[src/rtl/m1_pkg.sv]
// Shared definitions for the YUV->RGB stage and the RGB SRAM pixel reader.
package m1_pkg;

    localparam logic [17:0] RGB_BASE = 18'd146944;
    localparam int          IMG_W    = 320;
    localparam int          IMG_H    = 240;

    typedef enum logic [1:0] {
        S_RD_IDLE,
        S_RD_FETCH,
        S_RD_DRAIN,
        S_RD_DONE
    } rd_state_e;

    typedef enum logic [1:0] {
        PH_A,
        PH_B,
        PH_C
    } rd_phase_e;

endpackage

[src/rtl/sync_word_fifo.sv]
// Single-clock FIFO with show-ahead read: rdata is the head entry whenever !empty.
module sync_word_fifo #(
    parameter  int WIDTH = 16,
    parameter  int DEPTH = 8,
    localparam int AW    = $clog2(DEPTH)
) (
    input  logic             Clock,
    input  logic             Resetn,
    input  logic             push,
    input  logic             pop,
    input  logic [WIDTH-1:0] wdata,
    output logic [WIDTH-1:0] rdata,
    output logic             empty,
    output logic             full,
    output logic [AW:0]      count
);

    logic [WIDTH-1:0] mem [DEPTH];
    logic [AW-1:0]    wr_ptr, rd_ptr;
    logic             do_push, do_pop;

    assign empty   = (count == '0);
    assign full    = (count == (AW+1)'(DEPTH));
    assign do_push = push && !full;
    assign do_pop  = pop && !empty;
    assign rdata   = mem[rd_ptr];

    always_ff @(posedge Clock or negedge Resetn) begin
        if (!Resetn) begin
            wr_ptr <= '0;
            rd_ptr <= '0;
            count  <= '0;
        end else begin
            if (do_push) wr_ptr <= wr_ptr + 1'b1;
            if (do_pop)  rd_ptr <= rd_ptr + 1'b1;
            unique case ({do_push, do_pop})
                2'b10:   count <= count + 1'b1;
                2'b01:   count <= count - 1'b1;
                default: ;
            endcase
        end
    end

    // Storage needs no reset; count gates every read.
    always_ff @(posedge Clock) begin
        if (do_push) mem[wr_ptr] <= wdata;
    end

endmodule

[src/rtl/rgb_sram_pixel_reader.sv]
// Streams the packed RGB frame out of SRAM as one pixel per valid/ready transfer.
// Words: w0={R0,G0}, w1={B0,R1}, w2={G1,B1}.
module rgb_sram_pixel_reader
    import m1_pkg::*;
#(
    parameter logic [17:0] RGB_BASE     = m1_pkg::RGB_BASE,
    parameter logic [16:0] NUM_WORDS    = 17'd115200,
    parameter logic [16:0] NUM_PIXELS   = 17'd76800,
    parameter int          FIFO_DEPTH   = 8,
    parameter int          SRAM_LATENCY = 2
) (
    input  logic        Clock,
    input  logic        Resetn,
    input  logic        Enable,
    output logic [17:0] SRAM_address,
    input  logic [15:0] SRAM_read_data,
    output logic        SRAM_we_n,
    output logic [7:0]  pixel_R,
    output logic [7:0]  pixel_G,
    output logic [7:0]  pixel_B,
    output logic        pixel_valid,
    input  logic        pixel_ready,
    output logic        busy,
    output logic        frame_done
);

    localparam int CW = $clog2(FIFO_DEPTH) + 1;

    rd_state_e               state, state_nxt;
    rd_phase_e               phase;
    logic [16:0]             word_addr, pix_cnt;
    logic [SRAM_LATENCY-1:0] inflight;
    logic [15:0]             rd_q, fifo_rdata;
    logic                    rd_vld;
    logic                    fifo_pop, fifo_empty, fifo_full;
    logic [CW-1:0]           fifo_count;
    logic [7:0]              used, r0, g0, r1;
    logic                    issue, start, accept, last_accept, out_free;

    assign SRAM_we_n   = 1'b1;
    assign busy        = (state != S_RD_IDLE);
    assign frame_done  = (state == S_RD_DONE);
    assign accept      = pixel_valid && pixel_ready;
    assign last_accept = accept && (pix_cnt == NUM_PIXELS - 1'b1);
    assign out_free    = !pixel_valid || pixel_ready;
    assign fifo_pop    = !fifo_empty && out_free;

    // Credits: FIFO occupancy plus every word still travelling back from SRAM.
    always_comb begin
        used = 8'(fifo_count) + 8'(rd_vld);
        for (int i = 0; i < SRAM_LATENCY; i++) used = used + 8'(inflight[i]);
    end

    always_ff @(posedge Clock or negedge Resetn) begin
        if (!Resetn) state <= S_RD_IDLE;
        else         state <= state_nxt;
    end

    always_comb begin
        state_nxt = state;
        issue     = 1'b0;
        start     = 1'b0;
        unique case (state)
            S_RD_IDLE: if (Enable) begin
                state_nxt = S_RD_FETCH;
                start     = 1'b1;
            end
            S_RD_FETCH: if (used < 8'(FIFO_DEPTH)) begin
                issue = 1'b1;
                if (word_addr == NUM_WORDS - 1'b1) state_nxt = S_RD_DRAIN;
            end
            S_RD_DRAIN: if (last_accept) state_nxt = S_RD_DONE;
            S_RD_DONE:  state_nxt = S_RD_IDLE;
            default:    state_nxt = S_RD_IDLE;
        endcase
    end

    always_ff @(posedge Clock or negedge Resetn) begin
        if (!Resetn) begin
            SRAM_address <= RGB_BASE;
            word_addr    <= '0;
            pix_cnt      <= '0;
            inflight     <= '0;
            rd_q         <= '0;
            rd_vld       <= 1'b0;
        end else begin
            inflight <= (inflight << 1) | SRAM_LATENCY'(issue);
            rd_vld   <= inflight[SRAM_LATENCY-1];
            if (inflight[SRAM_LATENCY-1]) rd_q <= SRAM_read_data;
            if (start) begin
                word_addr <= '0;
                pix_cnt   <= '0;
            end
            if (issue) begin
                SRAM_address <= RGB_BASE + {1'b0, word_addr};
                word_addr    <= word_addr + 1'b1;
            end
            if (accept) pix_cnt <= pix_cnt + 1'b1;
        end
    end

    sync_word_fifo #(.WIDTH(16), .DEPTH(FIFO_DEPTH)) u_fifo (
        .Clock  (Clock),
        .Resetn (Resetn),
        .push   (rd_vld),
        .pop    (fifo_pop),
        .wdata  (rd_q),
        .rdata  (fifo_rdata),
        .empty  (fifo_empty),
        .full   (fifo_full),
        .count  (fifo_count)
    );

    a_no_overflow: assert property (@(posedge Clock) disable iff (!Resetn) !(rd_vld && fifo_full));

    // Unpacker: phase A only stages R0/G0, phases B and C each produce a pixel.
    always_ff @(posedge Clock or negedge Resetn) begin
        if (!Resetn) begin
            phase       <= PH_A;
            r0          <= '0;
            g0          <= '0;
            r1          <= '0;
            pixel_R     <= '0;
            pixel_G     <= '0;
            pixel_B     <= '0;
            pixel_valid <= 1'b0;
        end else begin
            if (fifo_pop) begin
                unique case (phase)
                    PH_A: begin
                        r0    <= fifo_rdata[15:8];
                        g0    <= fifo_rdata[7:0];
                        phase <= PH_B;
                    end
                    PH_B: begin
                        pixel_R <= r0;
                        pixel_G <= g0;
                        pixel_B <= fifo_rdata[15:8];
                        r1      <= fifo_rdata[7:0];
                        phase   <= PH_C;
                    end
                    default: begin
                        pixel_R <= r1;
                        pixel_G <= fifo_rdata[15:8];
                        pixel_B <= fifo_rdata[7:0];
                        phase   <= PH_A;
                    end
                endcase
            end
            if (fifo_pop && phase != PH_A) pixel_valid <= 1'b1;
            else if (accept)               pixel_valid <= 1'b0;
        end
    end

endmodule

[config.mk]
export PLATFORM = asap7
export DESIGN_NAME = rgb_sram_pixel_reader
export DESIGN_NICKNAME = d
export VERILOG_FILES = /design/src/rtl/m1_pkg.sv /design/src/rtl/sync_word_fifo.sv /design/src/rtl/rgb_sram_pixel_reader.sv
export SDC_FILE = /design/constraint.sdc
export NUM_CORES = 1
export LEC_CHECK = 0
export BUFFER_PORTS_ARGS = -buffer_cell BUFx2_ASAP7_75t_R
export CORE_MARGIN = 1
export CORE_UTILIZATION = 50
export CORNER = TC
export CTS_BUF_LIST = BUFx4_ASAP7_75t_R
export CTS_CLUSTER_DIAMETER = 15
export DETAILED_ROUTE_END_ITERATION = 8
export PLACE_DENSITY = 0.79
export RECOVER_POWER = 25
export SLEW_MARGIN = 10
export SYNTH_ARGS = -nofsm -noshare
export SYNTH_HDL_FRONTEND = slang
export SYNTH_SLANG_ARGS = --single-unit
[constraint.sdc]
# times in ps, capacitances in fF
create_clock -name Clock -period 420 [get_ports Clock]
set_input_delay 42 -clock Clock [delete_from_list [all_inputs] [get_ports Clock]]
set_output_delay 42 -clock Clock [all_outputs]
set_load 1 [all_outputs]
Word level (Yosys, flattened, before mapping)
Memories as Yosys holds them, arrays and structs flattened. Cells that the tools add are included.

Add/subtract/negate cells: 10. $lt $le $gt $ge: 1. Equal/unequal tests: 13. Muxes and demuxes: 21. Bitwise operators: 2. Reductions and logical operators: 23.

Operators by type and width (count): 17-bit two-way mux (3); 8-bit one-hot mux with 2 select lines (3); 17-bit by 1-bit adder with 17-bit output (second input constant) (2); 17-bit equality test (second input constant) (2); 18-bit by 17-bit adder with 18-bit output (first input constant) (1); 2-bit nonzero test (6); 1-bit two-way mux (8); 2-bit two-way mux (4); 2-bit != test (second input constant) (4); 2-bit one-hot mux with 4 select lines (1); 4-bit one-hot mux with 2 select lines (1); 6-bit by 1-bit adder with 7-bit output (1); 7-bit by 4-bit < comparator with 1-bit output (second input constant) (1); 3-bit by 1-bit adder with 3-bit output (second input constant) (2); 5-bit by 1-bit adder with 6-bit output (1); 2-bit by 1-bit equality test with 1-bit output (second input constant) (3); 2-bit equality test (second input constant) (3); 1-bit logical AND (6); 2-bit AND reduction (3); 4-bit by 1-bit adder with 5-bit output (1); 4-bit by 1-bit adder with 4-bit output (second input constant) (1); 4-bit equality test (second input constant) (1); 2-bit logical NOT (2); 4-bit logical NOT (1); other kinds (7) (9).

Flip-flop bits (word level): 134. RAM bits: 128. Memories: 1.

Memories: u_fifo.mem (words 8, bits a word 16, read ports 1, clocked after Yosys merged registers in 0, wr ports 1, RTL line sync_word_fifo.sv:18) `logic [WIDTH-1:0] mem [DEPTH];`.

Logic depth before layout (Yosys ltp)
Gate-level depths: netlist of run 1.

Depth in word-level cells: 7. Gate-level depth with buffers: 8. Mapped depth without buffers: 6.

By module
Synthesis of run 1 repeated with hierarchy kept, for this count alone.

Cells, all modules: 1421. Area, all modules: 188.388 um^2.

By module, submodules not included: sync_word_fifo (instances 1, cells each 785, area an instance 97.074 um^2, seq. area each 41.116 um^2); rgb_sram_pixel_reader (instances 1, cells each 636, area an instance 91.315 um^2, seq. area each 47.006 um^2).

Worst setup path after synthesis of run 1
OpenSTA, ideal clock, no wires.

Path type: register to register. Start point: register pix_cnt[0]. End point: register pix_cnt[14]. Arrival: 294.3 ps. Required time: 399.4 ps. Setup slack: 105.1 ps. Stages on the path, launching flop included: 7. Path buffers: 1. Cells stage by stage: DFFASRHQNx1 OR3x2 OR4x2 BUFx6f OR5x1 OAI21x1 AND3x2.

Word-level cells in the longest chain between the ends: 2.

Ends and longest elaborated chain: start: declaration (RTL line rgb_sram_pixel_reader.sv:31) `logic [16:0] word_addr, pix_cnt;`; start signal: assignment (RTL line rgb_sram_pixel_reader.sv:98) `if (accept) pix_cnt <= pix_cnt + 1'b1;`; 17-bit by 1-bit adder with 17-bit output (RTL line rgb_sram_pixel_reader.sv:98); 17-bit two-way mux (RTL line rgb_sram_pixel_reader.sv:98).

Every way passes these cells. A chain may end at the register's enable or synchronous reset.

Final worst setup path of run 1
Start point: register u_fifo.count[0]. End point: memory u_fifo.mem[4][8].

Word-level cells in the longest chain between the ends: 5.

Ends and longest elaborated chain: start: declaration (RTL line sync_word_fifo.sv:15) `output logic [AW:0] count`; start signal: assignment (RTL line sync_word_fifo.sv:37) `2'b10: count <= count + 1'b1;`; start signal: assignment (RTL line sync_word_fifo.sv:38) `2'b01: count <= count - 1'b1;`; 4-bit equality test (RTL line sync_word_fifo.sv:23) `assign full = (count == (AW+1)'(DEPTH));`; 1-bit logical NOT (RTL line sync_word_fifo.sv:24) `assign do_push = push && !full;`; 1-bit logical AND (RTL line sync_word_fifo.sv:24); 1-bit two-way mux (RTL line sync_word_fifo.sv:46) `if (do_push) mem[wr_ptr] <= wdata;`; 1-bit two-way mux (implied by the code) (RTL line sync_word_fifo.sv:46); end: declaration (RTL line sync_word_fifo.sv:18).

Every way passes these cells.

==> qor.csv, run 1 <==
metric;value;unit
status;completed;
ys_ff_latch;262;
use_m4;2.07;%
p_leak;153;nW
initial_core_util;51.1;%
seqPwrFrac;39.7;%
slew_viol_final;0;
p_sw;0.00153;W
critPathCaptureType;register;
async_flop_share;51.1;%
crit_path_max_incr_delay;98;ps
cts-root-buf;BUFx4;
slowest_stage;DFFASRHQNx1;
drive_above_1_share;34.0;%
vdd_drop_max;0.00570;V
io_buffers;64;
intPower;0.00250;W
core;362;sq um
dr.pass1.iters;4;
critPathMostFrequentCell;AOI21x1;
timing.fmax;2790;MHz
syn_to_final_growth;11.9;%
syn_area_per_cell;0.139;sq um
swShare;37.9;%
cts.htree.levels;2;
hpwlAfterDp;2.28;mm
drt_wl_total;3.45;mm
numCtsBuffers;46;
path_delay_family;simple AND/OR/NAND/NOR gates;
arrival;439;ps
nNetsFinal;1589;
p_per_area;19500;nW/um^2
pin_count;66;
yosysUniqueCellTypes;41;
drt_iter0_drc;273;
seq_area;88.1;sq um
grt_usage;9.29;%
via_count;12300;
cap_violations;0;
max-slew-margin-rel;35.9;%
die_w;21.2;um
fill_cells;1894;
ant_nets;0;
clkPwrFrac;14.2;%
cts.sinks;262;
ys_seq_area_share;47.6;%
crit_chain;AND3x1, AOI21x1, NAND2x1, OR3x1, AOI21x1;
fin_area;207;sq um
period_share;85.3;%
fin_skew;8.62;ps
clock_latency;102;ps
grt_pass1_wl;5.55;mm
first_global_vias;11100;
grt.busiest_layer;M2;
cp_max_fo;16;
synth-main-ff-cell;DFFASRHQNx1;
cts.clk_slew.worst_paths;19;ps
finalWorstSetupSlack;61.9;ps
synthCells;1332;
postCtsSetupBuffers;0;
cts_tree;built;
wl_per_cell;1.98;um
viasPerCell;7.03;
dp_slack;73.5;ps
path_buf_inv;0;
die_area;451;sq um
core.rowCount;70;
diodes;0;
setup_viol;0;
syn-cell-area;185;sq um
critPathKind;register to register;
hold_viol;0;
tightestPinTransition;205;ps
yosysWarningCount;1;
grt_use_m3;18.2;%
setup.worst_path.start_class;register;
drc_errors;0;
grt_max_degree;54;
holdCritPathClass;primary input to register;
multi_input_area;83.5;sq um
die_y;21.2;um
cts_max_path_buffers;3;
grt_util_m2;22.9;%
rsz0062_at_grt;no;
finalSetupTns;0;ps
post-route-min-period;358;ps
cp_data_required_time;501;ps
grt_overflow;0;
gp_congestion;0.555;
power_frac_comb;46.1;%
placed_area;194;sq um
==> metrics by stage <==
stage          instances  total power, W  hold slack [ps]  utilization, %
2_1_floorplan       1466         0.00323             15.3               -
3_3_place_gp        1593         0.00342             51.4            53.7
3_5_place_dp        1593         0.00346             51.5            53.7
4_1_cts             1734         0.00403            0.173            57.0
5_1_grt             1745         0.00419            0.350            57.2
6_report            1745         0.00403             5.87            57.2
==> cells in the final DEF (no fill, tap or decap), types with 9 or more instances in the layout <==
master / synthesis / final
NAND2x1: 141 / 141
INVx1: 140 / 139
TIEHIx1: 1 / 135
DFFASRHQNx1: 134 / 134
BUFx2: 85 / 134
DFFHQNx1: 128 / 128
AND2x2: 114 / 114
AOI21x1: 93 / 93
OA21x2: 74 / 74
AO21x1: 72 / 72
BUFx4: 0 / 67
OA211x2: 62 / 62
OR3x1: 49 / 49
NOR2x1: 45 / 45
OAI21x1: 43 / 43
AND3x1: 41 / 41
BUFx3: 11 / 17
OR2x2: 16 / 16
INVx2: 1 / 15
XNOR2x2: 11 / 11
OR4x1: 9 / 9
==> power by group through the flow <==
stage                     Clock (W)  Sequential [W]  Combinational, W
after detailed placement          0         0.00162           0.00183
after global placement            0         0.00162           0.00180
after floorplan                   0         0.00150           0.00173
after CTS                  0.000576         0.00160           0.00186
after global routing       0.000605         0.00163           0.00196
final                      0.000572         0.00160           0.00186
==> final cells by class <==
type,count,area share (%)
clock buffers,67,3.30
clock inverters,17,0.521
inverters,141,2.99
multi-input cells,831,40.3
flip-flops and latches,262,42.5
well taps,140,1.97
tie cells,135,2.85
repair buffers,152,5.50
==> sequential cells by signal, indices dropped and copies added (netlist names) <==
name / flops
SRAM_address: 18
g0: 8
inflight: 2
phase: 2
pix_cnt: 17
pixel_B: 8
pixel_G: 8
pixel_R: 8
pixel_valid: 1
r0: 8
r1: 8
rd_q: 16
rd_vld: 1
state: 2
u_fifo.count: 4
u_fifo.mem: 128
u_fifo.rd_ptr: 3
u_fifo.wr_ptr: 3
word_addr: 17
==> worst paths after layout <==
| check | from | to | slack, ps | cells past startpoint |
|---|---|---|---|---|
| worst min-delay path | SRAM_read_data[4] | rd_q[4] | 6 | 6 |
| worst min register to register | u_fifo.mem[6][1] | u_fifo.mem[6][1] | 51 | 1 |
| min in group asynchronous | Resetn | SRAM_address[14] | 18 | 4 |
| worst max register to register | u_fifo.count[0] | u_fifo.mem[4][8] | 62 | 5 |
| max in group asynchronous | Resetn | pixel_G[6] | 229 | 5 |
| worst max-delay path | u_fifo.count[0] | u_fifo.mem[4][8] | 62 | 5 |
==> cell families after synthesis <==
logic type	Yosys count	synth area share, %
flops	262	47.6
fa+ha+maj	1	0.0709
compound gates	373	22.4
buf+inv	238	7.28
simple gates	443	21.5
xor+xnor	14	1.21
other cells	1	0.0236
==> worst reg2reg max path: stages, from the launching register on <==
cell	delay [ps]
DFFASRHQNx1	98
AND3x1	35
AOI21x1	44
NAND2x1	34
OR3x1	95
AOI21x1	33
==> routing by layer <==
metal  part of all wire [%]  vias to the layer above  wire (um)
M2                       39                     6801       1360
M6                        0                        0          0
M5                      2.9                        0         99
M4                      8.8                      104        303
M3                       49                      585       1690
M7                        0                        -          0
M1                        -                     4785          -
==> synth_stat cells, types with 8 or more instances <==
cell / number / area, sq um
NAND2x1: 141 / 12.3
INVx1: 140 / 6.12
DFFASRHQNx1: 134 / 50.8
DFFHQNx1: 128 / 37.3
AND2x2: 114 / 9.97
AOI21x1: 93 / 10.8
BUFx2: 85 / 6.20
OA21x2: 74 / 7.55
AO21x1: 72 / 6.30
OA211x2: 62 / 7.23
OR3x1: 49 / 4.29
NOR2x1: 45 / 3.94
OAI21x1: 43 / 5.02
AND3x1: 41 / 3.59
OR2x2: 16 / 1.40
BUFx3: 11 / 0.962
XNOR2x2: 11 / 1.76
OR4x1: 9 / 0.919
AND4x1: 8 / 0.816
OA222x2: 8 / 1.40
OA22x2: 8 / 1.17
==> what timing repair did <==
| action | 4_1_cts | 5_1_grt |
|---|---|---|
| gates resized for setup | 0 | 0 |
| hold endpoints to repair | 82 | 11 |
| hold buffers | 57 | 11 |
Note: power is estimated with default switching activity, not from simulation.
==> inputs of run 2 (changes only) <==
--- a/config.mk
+++ b/config.mk
@@ -5,6 +5,7 @@
 export SDC_FILE = /design/constraint.sdc
 export NUM_CORES = 1
 export LEC_CHECK = 0
+export ABC_AREA = 1
 export BUFFER_PORTS_ARGS = -buffer_cell BUFx2_ASAP7_75t_R
 export CORE_MARGIN = 1
 export CORE_UTILIZATION = 50
==> constraint.sdc (replaced) <==
# times in ps, capacitances in fF
create_clock -name Clock -period 460 [get_ports Clock]
set_input_delay 46 -clock Clock [delete_from_list [all_inputs] [get_ports Clock]]
set_output_delay 46 -clock Clock [all_outputs]
set_load 1 [all_outputs]
==> run 2 against run 1 <==
  * Via count rose by 8.7%
  * Fmax is 5.4% lower
  * Global-route usage up 0.35 points
  * Combinational power hardly changed
  * Die area increased by 4.7%
  * Sequential power decreased by 9%
  * Area after synthesis is 5.2% higher
  * Routed wire length rose by 10%
  * First-iteration DRC count up 42%
  * Setup slack better by 19 ps
  * Largest power group unchanged
==> qor.csv, run 2 <==
metric;value;unit
status;completed;
largest_reg_flops;128;
whs;15.4;ps
grt_pass1_wl;6.10;mm
post-route-min-period;379;ps
hold_viol;0;
power;0.00389;W
gp_congestion;0.558;
critPathKind;register to register;
synth_common_cells;158 x AOI21x1, 158 x NOR2x1, 134 x DFFASRHQNx1;
numCtsBuffers;47;
grt_usage;9.64;%
regMostFlops;u_fifo.mem;
vdd_drop_max;0.00621;V
yosys.area.top_type;DFFASRHQNx1;
drive_above_1_share;21.9;%
p_per_area;18100;nW/um^2
grt_util_m2;24.7;%
slew_viol_final;0;
finalSetupTns;0;ps
die_area;472;sq um
cts_hold_buffers;55;
io_buffers;64;
critPathMostFrequentCell;NAND2x2;
syn_area_per_cell;0.141;sq um
synth-main-ff-cell;DFFASRHQNx1;
p_leak;149;nW
r2r_end;u_fifo.mem[3][8];
core.rowCount;72;
cts_resized;0;
cts_tree;built;
final_cell_mix;158 x NOR2x1, 158 x AOI21x1, 135 x TIEHIx1, 134 x DFFASRHQNx1, 128 x DFFHQNx1;
core;383;sq um
path_buf_inv;0;
multi_input_area;91.6;sq um
synth_top_cell_area_share;26.1;%
syn-cell-area;195;sq um
rsz0062_at_grt;no;
max-slew-margin-rel;28.2;%
drc_errors;0;
top_regs;u_fifo.mem: 128 flops, SRAM_address: 18 flops;
pin_count;66;
setup_viol;0;
postCtsSetupBuffers;0;
period_share;82.3;%
drt_wl_total;3.81;mm
critPathCaptureType;register;
cts_max_path_buffers;3;
via_count;13300;
cap_violations;0;
nNetsFinal;1606;
cp_data_required_time;550;ps
timing.fmax;2640;MHz
regToRegSetupSlack;81;ps
crit_path_max_incr_delay;85;ps
cts-root-buf;BUFx4;
setup.worst_path.start_class;register;
r2r-start;u_fifo.count[1];
use_m4;2.42;%
hpwlAfterDp;2.39;mm
async_flop_share;51.1;%
crit_chain;AND3x2, AOI21x1, NAND2x2, NOR2x2, NAND2x2, NOR2x1, AO21x2;
fill_cells;1859;
hold_end;rd_q[6];
final_cells;1768;
cts.sinks;262;
ant_nets;0;
slowest_stage;NAND2x2;
diodes;0;
holdCritPathClass;primary input to register;
ys_seq_area_share;45.2;%
cts.htree.levels;2;
viasPerCell;7.55;
grt.busiest_layer;M2;
synthCells;1381;
cts.clk_slew.worst_paths;18;ps
yosysWarningCount;1;
initial_core_util;50.8;%
yosysUniqueCellTypes;38;
grt_use_m3;18.4;%
tightestPinTransition;230;ps
synth_area_leaders;DFFASRHQNx1 26%, DFFHQNx1 19%, AOI21x1 9.5%;
first_global_vias;11900;
wl_per_cell;2.16;um
path_delay_family;simple AND/OR/NAND/NOR gates;
drt_iter0_drc;388;
seq_area;88.1;sq um
hold_path_depth;5;
syn_to_final_growth;10.5;%
ys_ff_latch;262;
arrival;468;ps
fin_skew;8.96;ps
die_y;21.7;um
grt_max_degree;66;
clock_latency;99;ps
grt_overflow;0;
r2r_cells;7;
hold_start;SRAM_read_data[6];
dr.pass1.iters;4;
cp_max_fo;29;
dp.cells;1624;
die_w;21.7;um
## run 2: cells by family (layout without fill, tap and decap cells)
| family | after synthesis | count (layout) | share of synthesized area (%) |
|---|---|---|---|
| buf+inv | 243 | 352 | 7.69 |
| simple gates | 401 | 401 | 19.8 |
| compound gates | 452 | 452 | 25.5 |
| xor+xnor | 22 | 22 | 1.81 |
| other cells | 1 | 135 | 0.0225 |
| flops | 262 | 262 | 45.2 |
## run 2: cell type report
type / instances / area share (%)
clock buffer: 83 / 3.94
inverter: 118 / 2.47
timing repair buffer: 147 / 5.25
sequential: 262 / 40.9
tie: 135 / 2.74
tap: 144 / 1.95
clock inverter: 4 / 0.135
multi-input combinational: 875 / 42.6
## run 2: how the worst max path moves through the flow
stage,start,to,slack (ps),cells after the start
global route,u_fifo.count[1],u_fifo.mem[3][8],70,7
global placement,u_fifo.count[1],u_fifo.mem[3][11],94,6
detailed placement,u_fifo.count[1],u_fifo.mem[3][11],90,6
CTS,u_fifo.count[1],u_fifo.mem[3][10],84,7
finish,u_fifo.count[1],u_fifo.mem[3][8],81,7
floorplan,u_fifo.count[1],u_fifo.mem[3][12],163,8
## run 2: stage by stage
stage	worst slack (ps)	util (%)	area, sq um
floorplan	163	-	201
global placement	93.6	52.8	202
detailed placement	89.5	52.8	202
CTS	83.7	56.2	215
global route	69.6	56.2	215
finish	81.4	56.2	215
## run 2: power by group
| part | total, W | leakage (nW) | switching (W) | internal (W) |
|---|---|---|---|---|
| registers | 0.00146 | 51.6 | 0.000294 | 0.00117 |
| clock network | 0.000571 | 10.2 | 0.000250 | 0.000321 |
| logic | 0.00185 | 86.9 | 0.00110 | 0.000752 |
## run 2: routing by layer
metal | vias up | wire (um)
M7 | - | 0
M6 | 0 | 0
M3 | 881 | 1800
M2 | 7327 | 1470
M1 | 5043 | -
M4 | 94 | 457
M5 | 0 | 84
## run 2: worst min-delay path, cell delays in order
cell,delay [ps]
BUFx2,15
BUFx2,17
BUFx2,17
AO21x1,18
BUFx2,18
==> inputs of run 3 (changes only) <==
==> constraint.sdc (replaced) <==
# times in ps, capacitances in fF
create_clock -name Clock -period 380 [get_ports Clock]
set_input_delay 38 -clock Clock [delete_from_list [all_inputs] [get_ports Clock]]
set_output_delay 38 -clock Clock [all_outputs]
set_load 1 [all_outputs]
==> run 3 against run 2 <==
  * Sequential power is 21% higher
  * First-iteration DRC count is 6.4% lower
  * Die area stayed put
  * Final cell count is 1.0% higher
  * Core utilization is 0.32 points higher
  * Sequential share of layout area is 0.23 points lower
  * Non-clock buffer count is 22 higher
  * Critical path type unchanged
  * Critical endpoint is now pixel_B[7]
  * Largest power group unchanged
==> qor.csv, run 3 (synthesis results as in run 2) <==
metric;value;unit
critPathCaptureType;register;
swShare;42.8;%
p_sw;0.00200;W
status;completed;
grt_max_degree;70;
ant_nets;0;
clkPwrFrac;13.4;%
hold_path_depth;4;
grt_overflow;0;
fill_cells;1919;
p_leak;151;nW
holdCritPathClass;primary input to register;
nNetsFinal;1627;
final_cell_mix;158 x NOR2x1, 158 x AOI21x1, 135 x TIEHIx1, 134 x DFFASRHQNx1, 128 x DFFHQNx1;
core;383;sq um
cts.sinks;262;
via_count;13400;
numCtsBuffers;46;
largest_reg_flops;128;
grt_usage;9.66;%
cts-root-buf;BUFx4;
hpwlAfterDp;2.56;mm
tightestPinTransition;273;ps
setup.worst_path.start_class;register;
rsz0062_at_grt;no;
power_frac_comb;48.7;%
vdd_drop_max;0.00754;V
cts_max_path_buffers;3;
pin_count;66;
cp_data_required_time;456;ps
diodes;0;
cts_tree;built;
post-route-min-period;339;ps
first_global_vias;12100;
critPathKind;register to register;
intPower;0.00268;W
cp_max_fo;63;
drc_errors;0;
r2r_cells;7;
whs;7.49;ps
grt_pass1_wl;6.15;mm
syn_to_final_growth;11.1;%
top_regs;u_fifo.mem: 128 flops, SRAM_address: 18 flops;
use_m4;2.07;%
wl_per_cell;2.14;um
drt_wl_total;3.82;mm
viasPerCell;7.53;
finalWorstSetupSlack;40.7;ps
p_per_area;21600;nW/um^2
gp_congestion;0.567;
power;0.00468;W
grt.busiest_layer;M2;
max-slew-margin-rel;14.6;%
fin_area;216;sq um
dr.pass1.iters;4;
clock_latency;96;ps
slew_viol_final;0;
period_share;89.3;%
core.rowCount;72;
setup_viol;0;
finalSetupTns;0;ps
grt_use_m3;18.9;%
cts.htree.levels;2;
drt_iter0_drc;363;
die_y;21.7;um
dp_slack;57.1;ps
io_buffers;64;
seqPwrFrac;37.9;%
hold_viol;0;
cap_violations;0;
timing.fmax;2950;MHz
fin_skew;8.00;ps
grt_util_m2;24.5;%
arrival;416;ps
initial_core_util;50.8;%
cts.clk_slew.worst_paths;19;ps
die_w;21.7;um
drive_above_1_share;22.7;%
regToRegSetupSlack;41;ps
regMostFlops;u_fifo.mem;
placed_area;205;sq um
die_area;472;sq um
==> run 3: final cells by class <==
| cell class | instances | area, sq um | area share (%) |
|---|---|---|---|
| sequential | 262 | 88.1 | 40.7 |
| clock buffer | 67 | 6.84 | 3.16 |
| tap | 144 | 4.20 | 1.94 |
| multi-input combinational | 875 | 91.6 | 42.3 |
| tie | 135 | 5.90 | 2.73 |
| timing repair buffer | 169 | 13.5 | 6.23 |
| inverter | 118 | 5.31 | 2.45 |
| clock inverter | 16 | 0.948 | 0.438 |
==> run 3: routing by layer <==
| metal | part of all wire (%) | wire length, um |
|---|---|---|
| M4 | 10 | 400 |
| M6 | 0 | 0 |
| M3 | 48 | 1840 |
| M7 | 0 | 0 |
| M2 | 39 | 1510 |
| M5 | 2.1 | 81 |
==> run 3: repair_timing <==
action,in CTS,in global routing
hold buffers,56,0
setup buffers,0,0
endpoints found under the hold margin,78,0
==> run 3: per-stage QoR <==
step / util [%] / instances
6_report: 56.5 / 1786
5_1_grt: 56.5 / 1786
4_1_cts: 56.6 / 1786
3_5_place_dp: 53.4 / 1647
3_3_place_gp: 53.4 / 1647
2_1_floorplan: - / 1515
==> run 3: power groups by stage <==
stage	Sequential [W]	Combinational (W)	Clock [W]
floorplan	0.00168	0.00207	0
global placement	0.00179	0.00221	0
detailed placement	0.00180	0.00224	0
CTS	0.00177	0.00228	0.000630
global route	0.00180	0.00240	0.000660
finish	0.00177	0.00228	0.000627
==> run 3: critical path, stage by stage (launching register included) <==
cell and delay [ps]:
DFFASRHQNx1 73, BUFx6f 41, AND2x2 55, AOI211x1 18, OAI21x1 17, NAND2x1 31
AOI21x1 16, AOI22x1 19
==> run 3: path summary, 6_finish.rpt <==
path	startpoint	endpoint
worst max-delay path	u_fifo.rd_ptr[0]	pixel_B[7]
worst min-delay path	pixel_ready	pix_cnt[1]
worst max register to register	u_fifo.rd_ptr[0]	pixel_B[7]
worst min register to register	u_fifo.mem[0][15]	u_fifo.mem[0][15]
max in group asynchronous	Resetn	pix_cnt[6]
min in group asynchronous	Resetn	SRAM_address[11]
